$ cat src/rtl/alu_rr_arbiter.sv
// Round-robin arbiter sharing one combinational ALU between two requesters.
// One operation in flight; operands and controls to the ALU are registered.
//
//   state  | meaning
//   IDLE   | waiting for a request; grants the valid requester (pointer breaks ties)
//   EXEC   | ALU sees latched operands; result and flags are captured this cycle
//   RESP   | result held on the owner's response channel until it is taken
module alu_rr_arbiter #(
    parameter int WIDTH = 16
) (
    input  logic             clk,
    input  logic             rst_n,

    input  logic             req0_valid,
    output logic             req0_ready,
    input  logic [WIDTH-1:0] req0_x,
    input  logic [WIDTH-1:0] req0_y,
    input  logic [5:0]       req0_ctrl,

    input  logic             req1_valid,
    output logic             req1_ready,
    input  logic [WIDTH-1:0] req1_x,
    input  logic [WIDTH-1:0] req1_y,
    input  logic [5:0]       req1_ctrl,

    output logic             rsp0_valid,
    input  logic             rsp0_ready,
    output logic             rsp1_valid,
    input  logic             rsp1_ready,
    output logic [WIDTH-1:0] rsp_out,
    output logic             rsp_zr,
    output logic             rsp_ng,

    output logic             busy,

    output logic [WIDTH-1:0] alu_x,
    output logic [WIDTH-1:0] alu_y,
    output logic             alu_zx,
    output logic             alu_nx,
    output logic             alu_zy,
    output logic             alu_ny,
    output logic             alu_f,
    output logic             alu_no,
    input  logic [WIDTH-1:0] alu_out,
    input  logic             alu_zr,
    input  logic             alu_ng
);

    typedef enum logic [1:0] {
        S_IDLE = 2'd0,
        S_EXEC = 2'd1,
        S_RESP = 2'd2
    } state_t;

    state_t state;
    state_t state_nxt;
    logic   ptr;      // requester that wins when both are valid
    logic   owner;    // requester whose operation is in flight
    logic   grant0;
    logic   grant1;
    logic   accept0;
    logic   accept1;
    logic   rsp_take;

    always_comb begin
        grant0 = 1'b0;
        grant1 = 1'b0;
        if (req0_valid && req1_valid) begin
            grant0 = ~ptr;
            grant1 = ptr;
        end else begin
            grant0 = req0_valid;
            grant1 = req1_valid;
        end
    end

    assign accept0  = req0_valid && req0_ready;
    assign accept1  = req1_valid && req1_ready;
    assign rsp_take = owner ? rsp1_ready : rsp0_ready;

    // State register
    always_ff @(posedge clk) begin
        if (!rst_n) begin
            state <= S_IDLE;
        end else begin
            state <= state_nxt;
        end
    end

    // Next-state logic
    always_comb begin
        state_nxt = state;
        case (state)
            S_IDLE: if (accept0 || accept1) state_nxt = S_EXEC;
            S_EXEC: state_nxt = S_RESP;
            S_RESP: if (rsp_take) state_nxt = S_IDLE;
            default: state_nxt = S_IDLE;
        endcase
    end

    // Outputs; ready is gated by reset so nothing is accepted on a reset edge
    always_comb begin
        req0_ready = 1'b0;
        req1_ready = 1'b0;
        rsp0_valid = 1'b0;
        rsp1_valid = 1'b0;
        busy       = (state != S_IDLE);
        if (rst_n && state == S_IDLE) begin
            req0_ready = grant0;
            req1_ready = grant1;
        end
        if (state == S_RESP) begin
            rsp0_valid = ~owner;
            rsp1_valid = owner;
        end
    end

    always_ff @(posedge clk) begin
        if (!rst_n) begin
            ptr     <= 1'b0;
            owner   <= 1'b0;
            alu_x   <= '0;
            alu_y   <= '0;
            alu_zx  <= 1'b0;
            alu_nx  <= 1'b0;
            alu_zy  <= 1'b0;
            alu_ny  <= 1'b0;
            alu_f   <= 1'b0;
            alu_no  <= 1'b0;
            rsp_out <= '0;
            rsp_zr  <= 1'b0;
            rsp_ng  <= 1'b0;
        end else begin
            if (accept0) begin
                owner <= 1'b0;
                alu_x <= req0_x;
                alu_y <= req0_y;
                {alu_zx, alu_nx, alu_zy, alu_ny, alu_f, alu_no} <= req0_ctrl;
            end else if (accept1) begin
                owner <= 1'b1;
                alu_x <= req1_x;
                alu_y <= req1_y;
                {alu_zx, alu_nx, alu_zy, alu_ny, alu_f, alu_no} <= req1_ctrl;
            end
            if (state == S_EXEC) begin
                rsp_out <= alu_out;
                rsp_zr  <= alu_zr;
                rsp_ng  <= alu_ng;
            end
            if (state == S_RESP && rsp_take) begin
                ptr <= ~owner;
            end
        end
    end

endmodule

$ cat config.mk
export PLATFORM = ihp-sg13g2
export DESIGN_NAME = alu_rr_arbiter
export DESIGN_NICKNAME = d
export VERILOG_FILES = /design/src/rtl/alu_rr_arbiter.sv
export SDC_FILE = /design/constraint.sdc
export NUM_CORES = 1
export LEC_CHECK = 0
export ABC_CLOCK_PERIOD_IN_PS = 1200
export BUFFER_PORTS_ARGS = -buffer_cell sg13g2_buf_2
export CORE_MARGIN = 20
export CORE_UTILIZATION = 48
export DETAILED_ROUTE_END_ITERATION = 7
export GPL_TIMING_DRIVEN = 1
export HOLD_SLACK_MARGIN = 0.1
export PLACE_DENSITY_LB_ADDON = 0.2
export SETUP_SLACK_MARGIN = 0.1
export SLEW_MARGIN = 5
export SYNTH_ARGS = -nofsm -noshare
export SYNTH_HDL_FRONTEND = slang
export SYNTH_SLANG_ARGS = --single-unit
$ cat constraint.sdc
create_clock -name clk -period 1.2 [get_ports clk]
set_clock_uncertainty 0.05 [all_clocks]
set_input_delay 0.06 -clock clk [delete_from_list [all_inputs] [get_ports clk]]
set_output_delay 0.06 -clock clk [all_outputs]
set_load 0.05 [all_outputs]
Word-level counts from Yosys, hierarchy flattened
Index checks and enable logic that the tools add are counted.
{ "totals": {"regBits": 60, "in_bits": 100, "wordCells": 58} }
{ "op_classes": {"bitwise": 3, "reduce_logical": 11, "mux": 26, "n_eq_ne": 4} }
{ "ops": {"columns": ["op", "n"], "rows": [
  ["$mux 16", 4],
  ["$mux 1", 19],
  ["$pmux 2 s3", 1],
  ["$logic_and 1x1->1", 5],
  ["$mux 2", 2],
  ["$ne 2x2->1 const B", 2],
  ["$reduce_bool 2->1", 2],
  ["$not 1->1", 3],
  ["$eq 2x1->1 const B", 1],
  ["$eq 2x2->1 const B", 1],
  ["$logic_not 2->1", 1],
  ["$reduce_and 2->1", 1],
  ["$reduce_or 2->1", 1],
  ["$logic_or 1x1->1", 1]
]} }

Longest topological paths before layout
Gate-level depths: netlist of the first run.
{ "logic_depth": {"depth_word": 7, "depth_mapped": 8, "depth_no_buf": 5} }

Least setup slack after synthesis of the first run
No wires, ideal clock.
{ "synth_path": {"path_type": "register to output", "start": "register state[1]", "end": "output port req1_ready", "stages_incl_launch_ff": 7, "t_arrival_ns": 1.062, "setup_slack_ns": 0.028, "required_time_ns": 1.090, "n_path_buf": 2, "path_cell_list": "dfrbpq_1 > nor2_2 > inv_1 > nor2_1 > buf_2 > buf_8 > and3_1"} }
{ "synth_via": {"elab_chain_len": 3} }
{ "synth_lines": {"columns": ["element", "line_no", "text"], "rows": [
  ["start, declared", "55", "state_t state;"],
  ["start signal, assigned", "86", "state <= state_nxt;"],
  ["$logic_not 2->1", "108", "if (rst_n && state == S_IDLE) begin"],
  ["$logic_and 1x1->1", "108", null],
  ["$mux 1", "108", null],
  ["end, declared", "21", "output logic req1_ready,"]
]} }
Every way passes these cells.

Worst setup path after layout of the first run
{ "layout_path": {"start": "register state[1]", "end": "register alu_y[4]"} }
{ "layout_via": {"elab_chain_len": 5, "word_cells_on_any_way": 8} }
{ "layout_lines": {"columns": ["element", "line_no", "text"], "rows": [
  ["$logic_not 2->1 (*)", "108", null],
  ["$logic_and 1x1->1 (*)", "108", null],
  ["$mux 1", "108", null],
  ["$logic_and 1x1->1, on equally long branches", "77, 78", null],
  ["$mux 16 or $reduce_bool 2->1 (tied branches)", null, null],
  ["end signal, assigned", "137", "alu_y <= req0_y;"],
  ["end signal, assigned", "142", "alu_y <= req1_y;"],
  ["end, declared", "37", "output logic [WIDTH-1:0] alu_y,"]
]} }
Every way passes the cells marked *; elsewhere a longest branch is shown, timed or not.
A chain may end at the register's enable or synchronous reset.

==> results of run 1 <==
worst max-delay path, delay by kind of cell, from the launching register on:
kind                   cells  cell delay, ps
DFF                        1             200
buffers and inverters      5             470
AOI/OAI and AO/OA          1             150
and+or+nand+nor            3             280
power by group through the flow:
stage	Sequential (mW)	Combinational (mW)	Clock (mW)
final	3.00	1.49	1.63
after global routing	3.01	1.57	1.72
after CTS	2.99	1.28	1.61
after detailed placement	3.01	0.997	0
after global placement	3.01	0.979	0
after floorplan	3.25	0.385	0
final cells by class:
| type | instances | area (um^2) |
|---|---|---|
| Timing Repair Buffer | 341 | 4280 |
| Sequential cell | 60 | 2950 |
| Multi-Input combinational cell | 230 | 2340 |
| Fill cell | 302 | 998 |
| Tie cell | 60 | 435 |
| Clock buffer | 17 | 392 |
| Inverter | 6 | 65.3 |
| Clock inverter | 4 | 21.8 |
worst max path at each step:
| stage | slack, ps | startpoint | to | cells after the start |
|---|---|---|---|---|
| CTS | 50 | state[0]$_SDFFE_PN0P_ | alu_y[2]$_SDFFE_PN0P_ | 8 |
| global route | -110 | state[1]$_SDFFE_PN0P_ | alu_ny$_SDFFE_PN0P_ | 9 |
| floorplan | 130 | state[1]$_SDFFE_PN0P_ | req1_ready | 6 |
| detailed placement | -0.8 | state[1]$_SDFFE_PN0P_ | alu_y[2]$_SDFFE_PN0P_ | 7 |
| global placement | 80 | ptr$_SDFFE_PN0P_ | alu_y[8]$_SDFFE_PN0P_ | 6 |
| finish | -70 | state[1]$_SDFFE_PN0P_ | alu_y[4]$_SDFFE_PN0P_ | 9 |
registers in the layout (all words and copies together) (netlist names), 2 cells and up:
| signal | count |
|---|---|
| alu_y | 16 |
| state | 2 |
| alu_x | 16 |
| rsp_out | 16 |
layer usage:
metal	GRT usage	up-vias	part of all wire
Metal1	-	1957	-
Metal2	0.354	2082	0.52
Metal3	0.163	329	0.36
Metal4	0.0127	2	0.12
Metal5	0	-	0.0011
synth_stat cells:
cell type   n  area (um^2)
dfrbpq_1   60         2940
o21ai_1    42          381
nor2_1     41          298
and3_1     39          495
a221oi_1   38          552
buf_1      22          160
a21oi_1    21          191
nand2b_1   21          191
nand2_1    19          138
buf_2       7         63.5
buf_4       6         87.1
inv_1       5         27.2
and2_1      2         18.1
buf_8       2         47.2
nand3_1     2         18.1
nor2b_1     2         18.1
inv_2       1         7.26
nand4_1     1         10.9
nor2_2      1         10.9
or2_1       1         9.07
tiehi       1         7.26
kinds of logic (layout without fill, tap and decap cells):
| logic type | after synthesis | in the layout | share of synthesized area |
|---|---|---|---|
| AND/OR/NAND/NOR | 129 | 129 | 0.213 |
| AO/OA/AOI/OAI | 101 | 101 | 0.198 |
| flip-flops | 60 | 60 | 0.519 |
| buffers and inverters | 43 | 368 | 0.0691 |
| other | 1 | 60 | 0.00128 |
timing repair:
action | 4_1_cts | 5_1_grt
hold buffers | 105 | 0
resized for setup | 22 | 52
pin swaps | 18 | 33
setup endpoints to repair | 41 | 51
setup buffers | 18 | 5
endpoints found under the hold margin | 60 | 0
metrics by stage:
stage               setup TNS (ps)  hold slack, ps  instances
floorplan                        0             116        393
global placement                 0             182        569
detailed placement          -0.769             188        570
CTS                              0             124        714
global route                 -2110             173        718
finish                        -495             171        718
==> flow_metrics.py, run 1 <==
metrics = {
    "setup_path": {
        "worstPathCellList": "nor2_2, buf_1, nand3_1, buf_4, buf_16, buf_8, buf_1, a221oi_1, nor2_1",
        "r2r_slack_ps": -70,
        "end_kind": "flop",
        "ff2ff_path_depth": 9,
        "critPathMaxFanout": 6,
        "critical_path_required_ps": 1360,
        "cpMostUsedCell": "buf_1",
        "regToRegStartpoint": "state[1]$_SDFFE_PN0P_",
        "max_stage_delay_ps": 200,
        "worstSetupPathType": "flop to flop",
        "arrival_ps": 1430,
        "regToRegEndpoint": "alu_y[4]$_SDFFE_PN0P_",
        "setup.worst_path.start_class": "flop",
        "critPathSlowestCell": "dfrbpq_2",
    },
    "timing": {
        "finalWorstSetupSlack_ps": -68.7,
        "max_clock_freq_mhz": 788,
        "slew_headroom": 0.862,
        "finalCritPeriodShare": 1.06,
        "rsz0062_at_grt": "true",
        "worst_pin_slew_ps": 345,
        "hold_viol_final": 0,
        "setup_violations": 19,
        "drv_slew": 0,
        "drv_fanout": 1,
        "period_minus_slack_ps": 1270,
    },
    "routing": {
        "via_count": 4370,
        "wl_metal4_um": 2640,
        "drc": 0,
        "drtIter0Drc": 431,
        "wl_per_cell_um": 31.9,
        "first_pass_iters": 5,
        "postRouteWirelength_um": 22900,
        "route.metal3.wl_um": 8210,
        "vias_per_cell": 6.09,
        "drt-metal2-wl_um": 12000,
        "postRouteAntennaNets": 0,
    },
    "power": {
        "max-vdd-ir-drop_uv": 14400,
        "p_leak_nw": 192,
        "p_int_mw": 4.65,
        "pwr-share-clk": 0.265,
        "comb_power_share": 0.244,
        "powerDensity_nw_per_um2": 584,
        "finalPower_mw": 6.12,
        "p_seq_frac": 0.490,
        "sw_frac_of_total": 0.241,
        "switchingPower_mw": 1.47,
    },
    "cts": {
        "cts_tree": "built",
        "path_clk_slew_ps": 30,
        "cts_buffers": 17,
        "clockBufferDepth": 2,
        "cts.sinks": 60,
        "insertion_delay_ps": 330,
        "cts_root_buf": "buf_4",
        "h-tree-depth": 4,
    },
    "min_path": {
        "hp-class": "input port to flop",
        "min_to": "alu_y[1]$_SDFFE_PN0P_",
        "hold_path_startpoint": "req0_valid",
        "whs_path_depth": 5,
    },
    "floorplan": {
        "coreArea_um2": 11500,
        "row_count": 28,
        "dieArea_um2": 22100,
        "fp.dieW_um": 149,
        "ios": 161,
        "tap_cells": 0,
        "initial_core_util": 0.494,
        "die_height_um": 149,
    },
    "synth": {
        "ys_seq_elements": 60,
        "netlist_area_um2": 5670,
        "synth_cells": 334,
        "syn_area_per_cell_um2": 17.0,
        "ys_warn_count": 1,
        "seq_area_frac_synth": 0.519,
        "yosys.cell_types.count": 21,
    },
    "global_routing": {
        "antenna_found_initial": 0,
        "grt_use_total": 0.126,
        "grt_start_max_net_pins": 17,
        "grt_pass1_wl_um": 30300,
        "grt_pass1_vias": 4187,
        "overflow": 0,
    },
    "final_layout": {
        "final_cell_mix": "buf_2 (173), dlygate4sd3_1 (104), tiehi (60)",
        "drive_gt1_frac": 0.322,
        "antenna_cells": 0,
        "fin_nets": 816,
        "fin_util": 0.913,
        "final_common_cell": "buf_2",
        "area_growth_pct": 85.0,
        "final_area_um2": 10500,
    },
    "placed_design": {
        "post-place-ws_ps": -0.769,
        "dpl-instance-area_um2": 7660,
        "routabilityCongestion": 0.581,
        "dpl.hpwl_um": 12600,
        "port_buffers": 160,
    },
    "flow_run": {
        "maxCapViolCount": 0,
    },
    "run_status": {
        "status": "finished with violations",
        "violations": "fanout limit, setup timing",
    },
}
(Power assumes the default switching activity.)
==> inputs of run 2 (changes only) <==
--- a/config.mk
+++ b/config.mk
@@ -5,10 +5,10 @@
 export SDC_FILE = /design/constraint.sdc
 export NUM_CORES = 1
 export LEC_CHECK = 0
-export ABC_CLOCK_PERIOD_IN_PS = 1200
+export ABC_CLOCK_PERIOD_IN_PS = 1100
 export BUFFER_PORTS_ARGS = -buffer_cell sg13g2_buf_2
 export CORE_MARGIN = 20
-export CORE_UTILIZATION = 48
+export CORE_UTILIZATION = 44
 export DETAILED_ROUTE_END_ITERATION = 7
 export GPL_TIMING_DRIVEN = 1
 export HOLD_SLACK_MARGIN = 0.1
==> constraint.sdc (replaced) <==
create_clock -name clk -period 1.1 [get_ports clk]
set_clock_uncertainty 0.05 [all_clocks]
set_input_delay 0.055 -clock clk [delete_from_list [all_inputs] [get_ports clk]]
set_output_delay 0.055 -clock clk [all_outputs]
set_load 0.05 [all_outputs]
==> run 2 against run 1 <==
Compared with the run above:
- the flow still finishes with violations (fanout limit, setup timing)
- critical path type unchanged
- flip-flop and latch count did not move
- global-route usage down 1.5 points
- via count down 8.6%
- design area shrank 0.31%
- critical endpoint is now alu_y[9]$_SDFFE_PN0P_
- largest cell class unchanged
==> flow_metrics.py, run 2 (synthesis results as in run 1) <==
metrics = {
    "run_status": {
        "status": "finished with violations",
        "violations": "fanout limit, setup timing",
    },
    "routing": {
        "postRouteWirelength_um": 20100,
        "drtIter0Drc": 304,
        "postRouteAntennaNets": 0,
        "vias_per_cell": 5.52,
        "wl_per_cell_um": 27.7,
        "via_count": 3995,
        "drc": 0,
        "first_pass_iters": 4,
    },
    "cts": {
        "cts_root_buf": "buf_4",
        "cts.sinks": 60,
        "clockBufferDepth": 2,
        "insertion_delay_ps": 320,
        "path_clk_slew_ps": 30,
        "h-tree-depth": 4,
        "cts_buffers": 17,
        "cts_tree": "built",
    },
    "floorplan": {
        "tap_cells": 0,
        "row_count": 29,
        "ios": 161,
        "fp.dieW_um": 154,
        "initial_core_util": 0.456,
        "dieArea_um2": 23600,
        "die_height_um": 154,
        "coreArea_um2": 12400,
    },
    "final_layout": {
        "fin_nets": 822,
        "drive_gt1_frac": 0.315,
        "reg.largest.list": "alu_x x16, alu_y x16, rsp_out x16",
        "fin_util": 0.842,
        "antenna_cells": 0,
        "final_cell_count_no_fill": 724,
        "nFillCells": 419,
        "area_growth_pct": 84.4,
        "final_cell_mix": "buf_2 (168), dlygate4sd3_1 (103), dfrbpq_1 (60), tiehi (60)",
        "final_area_um2": 10500,
        "final_common_cell": "buf_2",
    },
    "setup_path": {
        "regToRegEndpoint": "alu_y[9]$_SDFFE_PN0P_",
        "r2r_slack_ps": -270,
        "startpoint": "state[0]$_SDFFE_PN0P_",
        "regToRegStartpoint": "state[0]$_SDFFE_PN0P_",
        "critPathSlowestCell": "dfrbpq_1",
        "worstPathCellList": "nor2_2, buf_1, buf_1, nand4_1, buf_2, buf_8, buf_8, a221oi_1, nor2_1",
        "end_kind": "flop",
        "ff2ff_path_depth": 9,
        "max_stage_delay_ps": 210,
        "worstSetupPathType": "flop to flop",
        "critPathMaxFanout": 5,
        "critical_path_required_ps": 1240,
        "setup.worst_path.start_class": "flop",
        "arrival_ps": 1520,
    },
    "timing": {
        "max_clock_freq_mhz": 728,
        "drv_slew": 0,
        "period_minus_slack_ps": 1370,
        "hold_viol_final": 0,
        "holdWs_ps": 165,
        "drv_fanout": 1,
        "finalCritPeriodShare": 1.25,
        "setup_violations": 42,
        "worst_pin_slew_ps": 186,
        "slew_headroom": 0.926,
        "rsz0062_at_grt": "true",
        "finalWorstSetupSlack_ps": -274,
        "setup-tns-final_ps": -6730,
    },
    "min_path": {
        "hp-class": "input port to flop",
        "min_to": "alu_y[11]$_SDFFE_PN0P_",
        "whs_path_depth": 5,
        "hold_path_startpoint": "rst_n",
    },
    "global_routing": {
        "grt_use_total": 0.111,
        "grt_pass1_vias": 3922,
        "grt_start_max_net_pins": 17,
        "overflow": 0,
        "antenna_found_initial": 0,
        "grt_pass1_wl_um": 28700,
    },
    "power": {
        "finalPower_mw": 6.56,
        "p_leak_nw": 241,
        "max-vdd-ir-drop_uv": 6810,
        "powerDensity_nw_per_um2": 628,
    },
    "placed_design": {
        "post-place-ws_ps": -29.0,
        "port_buffers": 160,
        "dpl.hpwl_um": 12500,
        "routabilityCongestion": 0.572,
        "place_inst": 580,
        "dpl-instance-area_um2": 7830,
    },
    "flow_run": {
        "maxCapViolCount": 0,
    },
}
==> run 2: cell type report <==
class	count	area, um^2	area share
repair buffers	347	4270	0.408
flip-flops and latches	60	2940	0.281
multi-input cells	230	2340	0.224
tie cells	60	435	0.0417
clock buffers	17	392	0.0375
inverters	6	52.6	0.00503
clock inverters	4	21.8	0.00208
==> run 2: critical path, delay by kind of cell, from the launching register on <==
kind | cells | cell delay [ps]
buffers and inverters | 5 | 470
and+or+nand+nor | 3 | 330
DFF | 1 | 210
AOI/OAI and AO/OA | 1 | 190
==> run 2: worst max-delay path by stage <==
| stage | endpoint | slack, ps | cells after the start |
|---|---|---|---|
| 2_1_floorplan | alu_y[10]$_SDFFE_PN0P_ | 90 | 7 |
| 3_3_place_gp | alu_x[0]$_SDFFE_PN0P_ | 10 | 6 |
| 3_5_place_dp | alu_x[0]$_SDFFE_PN0P_ | -30 | 6 |
| 4_1_cts | req1_ready | -120 | 7 |
| 5_1_grt | alu_y[9]$_SDFFE_PN0P_ | -350 | 9 |
| 6_report | alu_y[9]$_SDFFE_PN0P_ | -270 | 9 |
==> run 2: repair_timing <==
action | 4_1_cts | 5_1_grt
hold buffers | 103 | 0
setup buffers | 13 | 7
setup endpoints to repair | 50 | 58
gates cloned | 0 | 0
resized for setup | 48 | 5
endpoints found under the hold margin | 60 | 0
pin swaps | 68 | 12
==> run 2: power breakdown <==
| group | switching (mW) | internal [mW] | total [mW] |
|---|---|---|---|
| Combinational | 0.816 | 0.764 | 1.58 |
| Sequential | 0.0683 | 3.19 | 3.26 |
| Clock | 0.625 | 1.10 | 1.73 |
==> run 2: metal layers <==
metal   vias to the layer above  wire, um  track usage
Metal1                     1971         -            -
Metal2                     1851     11600        0.320
Metal3                      173      7230        0.138
Metal5                        -         0            0
Metal4                        0      1230       0.0103
==> inputs of run 3 (changes only) <==
--- a/config.mk
+++ b/config.mk
@@ -5,10 +5,10 @@
 export SDC_FILE = /design/constraint.sdc
 export NUM_CORES = 1
 export LEC_CHECK = 0
-export ABC_CLOCK_PERIOD_IN_PS = 1100
+export ABC_CLOCK_PERIOD_IN_PS = 1600
 export BUFFER_PORTS_ARGS = -buffer_cell sg13g2_buf_2
 export CORE_MARGIN = 20
-export CORE_UTILIZATION = 44
+export CORE_UTILIZATION = 52
 export DETAILED_ROUTE_END_ITERATION = 7
 export GPL_TIMING_DRIVEN = 1
 export HOLD_SLACK_MARGIN = 0.1
==> constraint.sdc (replaced) <==
create_clock -name clk -period 1.6 [get_ports clk]
set_clock_uncertainty 0.05 [all_clocks]
set_input_delay 0.08 -clock clk [delete_from_list [all_inputs] [get_ports clk]]
set_output_delay 0.08 -clock clk [all_outputs]
set_load 0.05 [all_outputs]
==> run 3 against run 2 <==
Compared with the run above:
- worst hold slack gained 110 ps
- largest cell class unchanged
- the flow finishes with violations (fanout limit)
- critical path depth fell by 3
- critical endpoint is now alu_y[11]$_SDFFE_PN0P_
- design area fell by 6.1%
- flip-flop and latch count did not move
- first-iteration DRC count is 140% higher
- sequential share of layout area grew 1.9 points
- die area decreased by 11%
- largest power group unchanged
==> flow_metrics.py, run 3 (synthesis results as in run 1) <==
metrics = {
    "cts": {
        "cts_root_buf": "buf_4",
        "cts.sinks": 60,
        "clockBufferDepth": 2,
        "path_clk_slew_ps": 40,
        "cts_buffers": 17,
        "h-tree-depth": 4,
        "cts_tree": "built",
        "insertion_delay_ps": 340,
    },
    "global_routing": {
        "grt_start_max_net_pins": 17,
        "grt_use_total": 0.153,
        "antenna_found_initial": 0,
        "grt_pass1_vias": 4306,
        "grt_pass1_wl_um": 34900,
        "overflow": 0,
    },
    "setup_path": {
        "worstSetupPathType": "flop to flop",
        "end_kind": "flop",
        "critPathMaxFanout": 6,
        "critPathSlowestCell": "dlygate4sd3_1",
        "setup.worst_path.start_class": "flop",
        "arrival_ps": 1740,
        "max_stage_delay_ps": 440,
        "critical_path_required_ps": 1760,
        "worstPathCellList": "nor2_2, nand4_1, buf_4, a221oi_1, dlygate4sd3_1, nor2_1",
    },
    "timing": {
        "period_minus_slack_ps": 1580,
        "drv_slew": 0,
        "max_clock_freq_mhz": 633,
        "drv_fanout": 1,
        "rsz0062_at_grt": "true",
        "worst_pin_slew_ps": 241,
        "setup_violations": 0,
        "finalWorstSetupSlack_ps": 20.5,
        "hold_viol_final": 0,
        "slew_headroom": 0.904,
        "finalCritPeriodShare": 0.987,
    },
    "routing": {
        "postRouteAntennaNets": 0,
        "postRouteWirelength_um": 28700,
        "drtIter0Drc": 716,
        "via_count": 5106,
        "drc": 0,
        "first_pass_iters": 4,
        "wl_per_cell_um": 40.8,
        "vias_per_cell": 7.26,
    },
    "power": {
        "finalPower_mw": 4.60,
        "powerDensity_nw_per_um2": 468,
        "comb_power_share": 0.227,
        "switchingPower_mw": 1.23,
        "p_seq_frac": 0.492,
        "max-vdd-ir-drop_uv": 4520,
        "sw_frac_of_total": 0.267,
        "pwr-share-clk": 0.281,
        "p_leak_nw": 154,
        "p_int_mw": 3.37,
    },
    "min_path": {
        "hp-class": "input port to flop",
    },
    "flow_run": {
        "maxCapViolCount": 0,
    },
    "final_layout": {
        "final_cell_mix": "buf_2 (169), dlygate4sd3_1 (105), tiehi (60)",
        "drive_gt1_frac": 0.280,
        "final_common_cell": "buf_2",
        "fin_nets": 801,
        "reg.largest.list": "alu_x x16, alu_y x16, rsp_out x16",
        "area_growth_pct": 73.1,
        "final_area_um2": 9810,
        "antenna_cells": 0,
    },
    "floorplan": {
        "ios": 161,
        "fp.dieW_um": 144,
        "coreArea_um2": 10200,
        "initial_core_util": 0.554,
        "dieArea_um2": 20900,
        "die_height_um": 144,
        "row_count": 26,
        "tap_cells": 0,
    },
    "placed_design": {
        "dpl-instance-area_um2": 7540,
        "post-place-ws_ps": 248,
        "dpl.hpwl_um": 12100,
        "routabilityCongestion": 0.578,
        "port_buffers": 160,
    },
    "run_status": {
        "violations": "fanout limit",
        "status": "finished with violations",
    },
}
[run 3: final cells by class]
type | count | area [um^2]
Timing Repair Buffer | 326 | 3650
Sequential cell | 60 | 2940
Multi-Input combinational cell | 230 | 2340
Tie cell | 60 | 435
Fill cell | 155 | 423
Clock buffer | 17 | 392
Inverter | 6 | 36.3
Clock inverter | 4 | 21.8
[run 3: power groups by stage]
| stage | sequential (mW) | clock [mW] | combinational, mW |
|---|---|---|---|
| finish | 2.26 | 1.29 | 1.04 |
| global route | 2.26 | 1.33 | 1.07 |
| CTS | 2.24 | 1.20 | 0.889 |
| detailed placement | 2.26 | 0 | 0.719 |
| global placement | 2.26 | 0 | 0.703 |
| floorplan | 2.44 | 0 | 0.288 |
[run 3: worst paths after layout]
check                                 to             startpoint  cells after the start  slack, ps
setup / recovery  alu_y[11]$_SDFFE_PN0P_  state[1]$_SDFFE_PN0P_                      6         20
hold / removal     alu_x[6]$_SDFFE_PN0P_             req0_valid                      5        270
setup reg to reg  alu_y[11]$_SDFFE_PN0P_  state[1]$_SDFFE_PN0P_                      6         20
hold reg to reg      rsp_zr$_SDFFE_PN0P_    rsp_zr$_SDFFE_PN0P_                      2        280
[run 3: routing by layer]
layer / global-route usage / vias up / wire, um
Metal1: - / 1927 / -
Metal2: 0.423 / 2425 / 12500
Metal3: 0.186 / 720 / 10000
Metal4: 0.0395 / 34 / 6010
Metal5: 0 / - / 169
[run 3: repair_timing]
action / in CTS / in global routing
endpoints found under the hold margin: 60 / 0
gates resized for setup: 2 / 19
hold buffers: 106 / 0
setup endpoints to repair: 2 / 14
pin swaps: 0 / 8
setup buffers: 0 / 13
[run 3: worst max-delay path: cells and delay by family (launching register included)]
kind,cells,cell delay (ps)
flip-flops,1,210
buffers and inverters,2,600
AO/OA/AOI/OAI,1,190
AND/OR/NAND/NOR,3,410
[run 3: stage by stage]
step | utilization | std cells | hold slack [ps] | setup TNS, ps
2_1_floorplan | - | 393 | 136 | 0
4_1_cts | 0.946 | 691 | 159 | 0
5_1_grt | 0.959 | 703 | 250 | -8.55
3_3_place_gp | 0.736 | 564 | 203 | 0
3_5_place_dp | 0.736 | 564 | 208 | 0
6_report | 0.959 | 703 | 270 | 0
